### src/rtl/axi_addr_arb3.sv
// axi_addr_arb3: 3-to-1 AXI address-channel arbiter (fixed / round-robin / weighted) with a registered output stage.
// Define AXI_ARB_STATS_EN to add grant and stall counters with stat_clr.
module axi_addr_arb3 #(
  parameter int ADDR_W = 32,
  parameter int ID_W   = 4,
  parameter int LEN_W  = 8
) (
  input  logic              clk,
  input  logic              rst_n,
  input  logic              arb_en,
  input  logic [1:0]        arb_mode,
  input  logic [15:0]       weight0,
  input  logic [15:0]       weight1,
  input  logic [15:0]       weight2,
  input  logic [2:0]        s_valid,
  output logic [2:0]        s_ready,
  input  logic [ADDR_W-1:0] s_addr0,
  input  logic [ADDR_W-1:0] s_addr1,
  input  logic [ADDR_W-1:0] s_addr2,
  input  logic [ID_W-1:0]   s_id0,
  input  logic [ID_W-1:0]   s_id1,
  input  logic [ID_W-1:0]   s_id2,
  input  logic [LEN_W-1:0]  s_len0,
  input  logic [LEN_W-1:0]  s_len1,
  input  logic [LEN_W-1:0]  s_len2,
  output logic              m_valid,
  input  logic              m_ready,
  output logic [ADDR_W-1:0] m_addr,
  output logic [ID_W-1:0]   m_id,
  output logic [LEN_W-1:0]  m_len,
  output logic [1:0]        m_src
`ifdef AXI_ARB_STATS_EN
  ,
  input  logic              stat_clr,
  output logic [31:0]       grant_cnt0,
  output logic [31:0]       grant_cnt1,
  output logic [31:0]       grant_cnt2,
  output logic [31:0]       stall_cnt
`endif
);
  logic              m_valid_q, m_valid_d;
  logic [ADDR_W-1:0] m_addr_q, m_addr_d;
  logic [ID_W-1:0]   m_id_q, m_id_d;
  logic [LEN_W-1:0]  m_len_q, m_len_d;
  logic [1:0]        m_src_q, m_src_d;
  logic [1:0]        last_q, last_d;
  logic [16:0]       cnt_q, cnt_d;
  logic [2:0]        cfg_q, cfg_d;
  logic [2:0]        elig;
  logic [1:0]        nxt1, nxt2, rr_w, prio_w, w;
  logic [15:0]       wt_last;
  logic              hold, free, grant, cfg_chg;
  always_comb begin
    elig     = arb_en ? s_valid : {2'b00, s_valid[0]};
    nxt1     = (last_q == 2'd2) ? 2'd0 : last_q + 2'd1;
    nxt2     = (nxt1 == 2'd2) ? 2'd0 : nxt1 + 2'd1;
    rr_w     = elig[nxt1] ? nxt1 : elig[nxt2] ? nxt2 : last_q;
    prio_w   = elig[0] ? 2'd0 : elig[1] ? 2'd1 : 2'd2;
    wt_last  = (last_q == 2'd0) ? weight0 : (last_q == 2'd1) ? weight1 : weight2;
    // cnt==0 means no streak yet, so a fresh start always goes through rotation
    hold     = elig[last_q] && (cnt_q != 17'd0) && (cnt_q <= {1'b0, wt_last});
    w        = (arb_mode == 2'd1) ? rr_w : (arb_mode == 2'd2) ? (hold ? last_q : rr_w) : prio_w;
    free     = !m_valid_q || m_ready;
    grant    = free && (elig != 3'b000);
    s_ready  = grant ? (3'b001 << w) : 3'b000;
    m_valid_d = grant ? 1'b1 : m_ready ? 1'b0 : m_valid_q;
    m_addr_d = !grant ? m_addr_q : (w == 2'd0) ? s_addr0 : (w == 2'd1) ? s_addr1 : s_addr2;
    m_id_d   = !grant ? m_id_q : (w == 2'd0) ? s_id0 : (w == 2'd1) ? s_id1 : s_id2;
    m_len_d  = !grant ? m_len_q : (w == 2'd0) ? s_len0 : (w == 2'd1) ? s_len1 : s_len2;
    m_src_d  = grant ? w : m_src_q;
    cfg_d    = {arb_en, arb_mode};
    cfg_chg  = cfg_d != cfg_q;
    cnt_d    = cfg_chg ? 17'd0 : !grant ? cnt_q : (w != last_q) ? 17'd1 : (&cnt_q) ? cnt_q : cnt_q + 17'd1;
    last_d   = grant ? w : last_q;
  end
  always_ff @(posedge clk or negedge rst_n) begin
    if (!rst_n) begin
      m_valid_q <= 1'b0;
      m_addr_q  <= '0;
      m_id_q    <= '0;
      m_len_q   <= '0;
      m_src_q   <= 2'd0;
      last_q    <= 2'd2;
      cnt_q     <= 17'd0;
      cfg_q     <= 3'd0;
    end else begin
      m_valid_q <= m_valid_d;
      m_addr_q  <= m_addr_d;
      m_id_q    <= m_id_d;
      m_len_q   <= m_len_d;
      m_src_q   <= m_src_d;
      last_q    <= last_d;
      cnt_q     <= cnt_d;
      cfg_q     <= cfg_d;
    end
  end
  assign m_valid = m_valid_q;
  assign m_addr  = m_addr_q;
  assign m_id    = m_id_q;
  assign m_len   = m_len_q;
  assign m_src   = m_src_q;
`ifdef AXI_ARB_STATS_EN
  logic [31:0] g0_q, g0_d, g1_q, g1_d, g2_q, g2_d, st_q, st_d;
  always_comb begin
    g0_d = stat_clr ? 32'd0 : g0_q + {31'd0, s_valid[0] && s_ready[0]};
    g1_d = stat_clr ? 32'd0 : g1_q + {31'd0, s_valid[1] && s_ready[1]};
    g2_d = stat_clr ? 32'd0 : g2_q + {31'd0, s_valid[2] && s_ready[2]};
    st_d = stat_clr ? 32'd0 : st_q + {31'd0, m_valid_q && !m_ready};
  end
  always_ff @(posedge clk or negedge rst_n) begin
    if (!rst_n) begin
      g0_q <= 32'd0;
      g1_q <= 32'd0;
      g2_q <= 32'd0;
      st_q <= 32'd0;
    end else begin
      g0_q <= g0_d;
      g1_q <= g1_d;
      g2_q <= g2_d;
      st_q <= st_d;
    end
  end
  assign grant_cnt0 = g0_q;
  assign grant_cnt1 = g1_q;
  assign grant_cnt2 = g2_q;
  assign stall_cnt  = st_q;
`endif
endmodule

### config.mk
export PLATFORM = asap7
export DESIGN_NAME = axi_addr_arb3
export DESIGN_NICKNAME = d
export VERILOG_FILES = /design/src/rtl/axi_addr_arb3.sv
export SDC_FILE = /design/constraint.sdc
export NUM_CORES = 1
export LEC_CHECK = 0
export ABC_CLOCK_PERIOD_IN_PS = 710
export CAP_MARGIN = 5
export CORE_ASPECT_RATIO = 1.1
export CORE_UTILIZATION = 50
export CORNER = TC
export DETAILED_ROUTE_END_ITERATION = 8
export DONT_BUFFER_PORTS = 1
export GPL_TIMING_DRIVEN = 0
export PLACE_DENSITY = 0.72
export REMOVE_ABC_BUFFERS = 1
export SLEW_MARGIN = 20
export SYNTH_ARGS = -nofsm -noshare
export SYNTH_HDL_FRONTEND = slang
export SYNTH_SLANG_ARGS = --single-unit
export TNS_END_PERCENT = 20
### constraint.sdc
# times in ps, capacitances in fF
create_clock -name clk -period 710 [get_ports clk]
set_input_delay 35.5 -clock clk [delete_from_list [all_inputs] [get_ports clk]]
set_output_delay 35.5 -clock clk [all_outputs]
set_load 5 [all_outputs]
==> reports/qor.csv <==
stage,metric,value,unit
worst_setup_path,path_max_fanout,28,
route,viasPerCell,7.257,
synth,ys_ff_latch,68,
global_routing,overflow,0,
clocking,cts_root_buffer,BUFx4,
timing,finalSetupTns,0,ps
synth,synth_xor_area_frac,0.01342,
run_status,status,"complete, no violations",
placed_design,place.gp.congestion,0.5791,
route,wl_m4,265,um
route,vias,7097,
hold_path,whs_path_depth,3,
worst_setup_path,r2r-end,m_addr[29],
synth,synth_area,83.65,sq um
synth,post_synth.cell_area_avg,0.1219,sq um
route,m3_length,1007,um
floorplan,die_area,223.1,sq um
placed_design,dp_hpwl,1469,um
worst_setup_path,cpLargestDelayFamily,compound AO/OA/AOI/OAI gates,
hold_path,hp-class,input pin to flip-flop,
worst_setup_path,cp-start-kind,flip-flop,
cells_and_area,fillers,754,
worst_setup_path,r2r-start,last_q[0],
power_and_ir_drop,powerDensity,4242,mW/mm^2
timing,rsz0062_at_grt,no,
floorplan,start_util,0.5158,
worst_setup_path,end_kind,output port,
cells_and_area,areaGrowthSynthToFinish,22.14,%
power_and_ir_drop,total_power,433.3,uW
worst_setup_path,crit_required,675,ps
route,wl_per_cell,2.096,um
synth,ys.flop_type,DFFASRHQNx1,
timing,clock_skew,4.376,ps
timing,setup_viol,0,
synth,syn_inst,686,
synth,async_flop_share,1.000,
worst_setup_path,max_stage_delay,72,ps
timing,slew_headroom,0.5424,
route,antenna_left,0,
synth,synth_compound_area_frac,0.3676,
synth,yosys_warnings,1,
synth,synth_comb_area_leader,compound AO/OA/AOI/OAI gates,
cells_and_area,antenna_cells,0,
placed_design,pre_cts_ws,-54.60,ps
clocking,cts.sinks,68,
route,drtIter0Drc,221,
route,drc,0,
hold_path,hold_path_end,cfg_q[1],
worst_setup_path,reg2regPathDepth,18,
timing,slew_violations,0,
job,maxCapViolCount,0,
clocking,cts_max_path_buffers,2,
cells_and_area,multi_input_area,48.08,sq um
global_routing,grt_pass1_vias,7004,
clocking,cts_tree,built,
route,first_pass_iters,4,
synth,synth_cell_types,35,
placed_design,place_area,88.97,sq um
worst_setup_path,path_buf_inv,4,
cells_and_area,drive_gt1_frac,0.3716,
timing,setup_ws,19.80,ps
timing,final.period_utilization,0.9721,
global_routing,track_usage,0.1118,
worst_setup_path,cp_data_arrival_time,655,ps
synth,synth-seq-area-share,0.3082,
power_and_ir_drop,peakVddDrop,1.300,mV
timing,worst_pin_slew,146.4,ps
cells_and_area,fin_util,0.6300,
synth,synth_area_leaders,"DFFASRHQNx1, OAI21x1, OA211x2",
worst_setup_path,r2r_slack,26,ps
synth,yosysTopAreaCell,DFFASRHQNx1,
route,drt-total-wl,2050,um
global_routing,grt_start_max_net_pins,60,
floorplan,rows,49,
synth,yosys.area_share.simple,0.1828,
cells_and_area,fin_area,102.2,sq um
synth,synth_fa_ha_area_frac,0.01098,
global_routing,grt_pass1_wl,3306,um
clocking,clkTransAtPathRegs,25,ps
floorplan,die-width,14.33,um
floorplan,core_area,162.2,sq um
hold_path,worstHoldStart,arb_mode[1],
power_and_ir_drop,p_leak,0.07373,uW
clocking,htree_levels,3,
route,m2_length,646,um
worst_setup_path,critPathSlowestCell,DFFASRHQNx1,
timing,fmax,1449,MHz
timing,finalCriticalPeriod,690.2,ps
clocking,clock_latency,63,ps
cells_and_area,seq_area,25.78,sq um
worst_setup_path,path_cells,"BUFx3, BUFx6f, AND2x2, AO211x2, AND3x1, AO221x1, OR4x1, OA211x2, OA211x2, OAI21x1, AND2x2, OA31x2, BUFx16f, BUFx16f, AND3x1",
worst_setup_path,critical_path_class,flip-flop to output port,
cells_and_area,finish.net_count,1064,
synth,synth_top_area_share,0.3082,
clocking,cts_inserted_buffers,9,
floorplan,fp.dieH,15.57,um
floorplan,ios,239,
placed_design,buffer_ports.inserted,0,
timing,hold_viol,0,
## registers in the layout, indices dropped and copies added (netlist names)
register	flops
cfg_q	3
m_src	1
cnt_q	17
m_addr	32
m_len	8
last_q	2
m_id	4
m_valid	1
## cell families (layout without fill, tap and decap cells)
kind of cell / count (synthesis) / after routing
buf+inv: 177 / 304
xor+xnor: 7 / 7
simple gates: 170 / 170
fa+ha+maj: 7 / 7
flops: 68 / 68
compound gates: 256 / 256
other cells: 1 / 68
## metrics by stage
| stage | cells | hold WS (ps) |
|---|---|---|
| finish | 978 | 5.640 |
| global route | 978 | 1.058 |
| CTS | 978 | 4.078 |
| detailed placement | 809 | 16.14 |
| global placement | 796 | 16.08 |
| floorplan | 698 | 8.832 |
## layout make-up
| cell class | instances | share of cell area |
|---|---|---|
| inverters | 122 | 0.05252 |
| tie cells | 68 | 0.02911 |
| clock inverters | 6 | 0.005566 |
| well taps | 98 | 0.02797 |
| flip-flops and latches | 68 | 0.2523 |
| multi-input cells | 440 | 0.4707 |
| clock buffers | 10 | 0.01099 |
| repair buffers | 166 | 0.1508 |
## repair_timing
action / 4_1_cts / 5_1_grt
setup endpoints to repair: 41 / 0
setup buffers: 5 / 0
endpoints found under the hold margin: 117 / 0
hold buffers: 148 / 0
## Yosys cell counts, types with 8 or more instances
library cell  instances
AND2x2               24
AND3x1               23
AO21x1               32
AOI21x1              19
BUFx2                40
BUFx3                12
DFFASRHQNx1          68
INVx1               120
NAND2x1              57
NOR2x1               22
OA211x2              59
OA21x2               27
OAI21x1              60
OAI22x1              44
OR2x2                12
OR3x1                13
OR4x1                 8
## worst max path at each step
stage               from    endpoint  cells past startpoint
6_report       last_q[0]  s_ready[0]                     15
5_1_grt        last_q[0]  s_ready[0]                     15
3_5_place_dp   last_q[0]   m_addr[9]                     15
3_3_place_gp   last_q[0]   m_addr[9]                     12
4_1_cts        last_q[0]  s_ready[0]                     15
2_1_floorplan  last_q[0]  s_ready[2]                     12
## power breakdown
part           switching (uW)  internal (uW)
clock network            45.2           33.2
registers                15.1            111
logic                     129           99.7
total                     190            243
## layer usage
| metal | part of all wire | track usage |
|---|---|---|
| M2 | 0.32 | 0.2237 |
| M3 | 0.49 | 0.2288 |
| M4 | 0.13 | 0.04840 |
| M5 | 0.063 | 0.04670 |
| M6 | 0 | 0 |
| M7 | 0 | 0 |
## cells in the final DEF, fill, tap and decap left out, drive strengths merged, types with 19 or more instances in the layout
cell and count:
OA211 59, NOR2 22, AO21 32, AND2 24
AOI21 19, AND3 23, TIEHI 68, BUF 176
NAND2 57, OAI21 60, OA21 27, OAI22 44
INV 128, DFFASRHQN 68
## worst register-to-register path, stage delays in order, from the launching register on
cell and delay (ps):
DFFASRHQNx1 72, BUFx3 40, BUFx6f 33, AND2x2 28, AO211x2 26, AND3x1 18
AO221x1 31, OR4x1 47, OA211x2 42, OA211x2 37, OA21x2 29, AND2x2 21
OA31x2 39, BUFx16f 37, BUFx16f 41, BUFx16f 35, OA211x2 55, OAI22x1 15
BUFx2 21
Note: power is estimated with default switching activity, not from simulation.
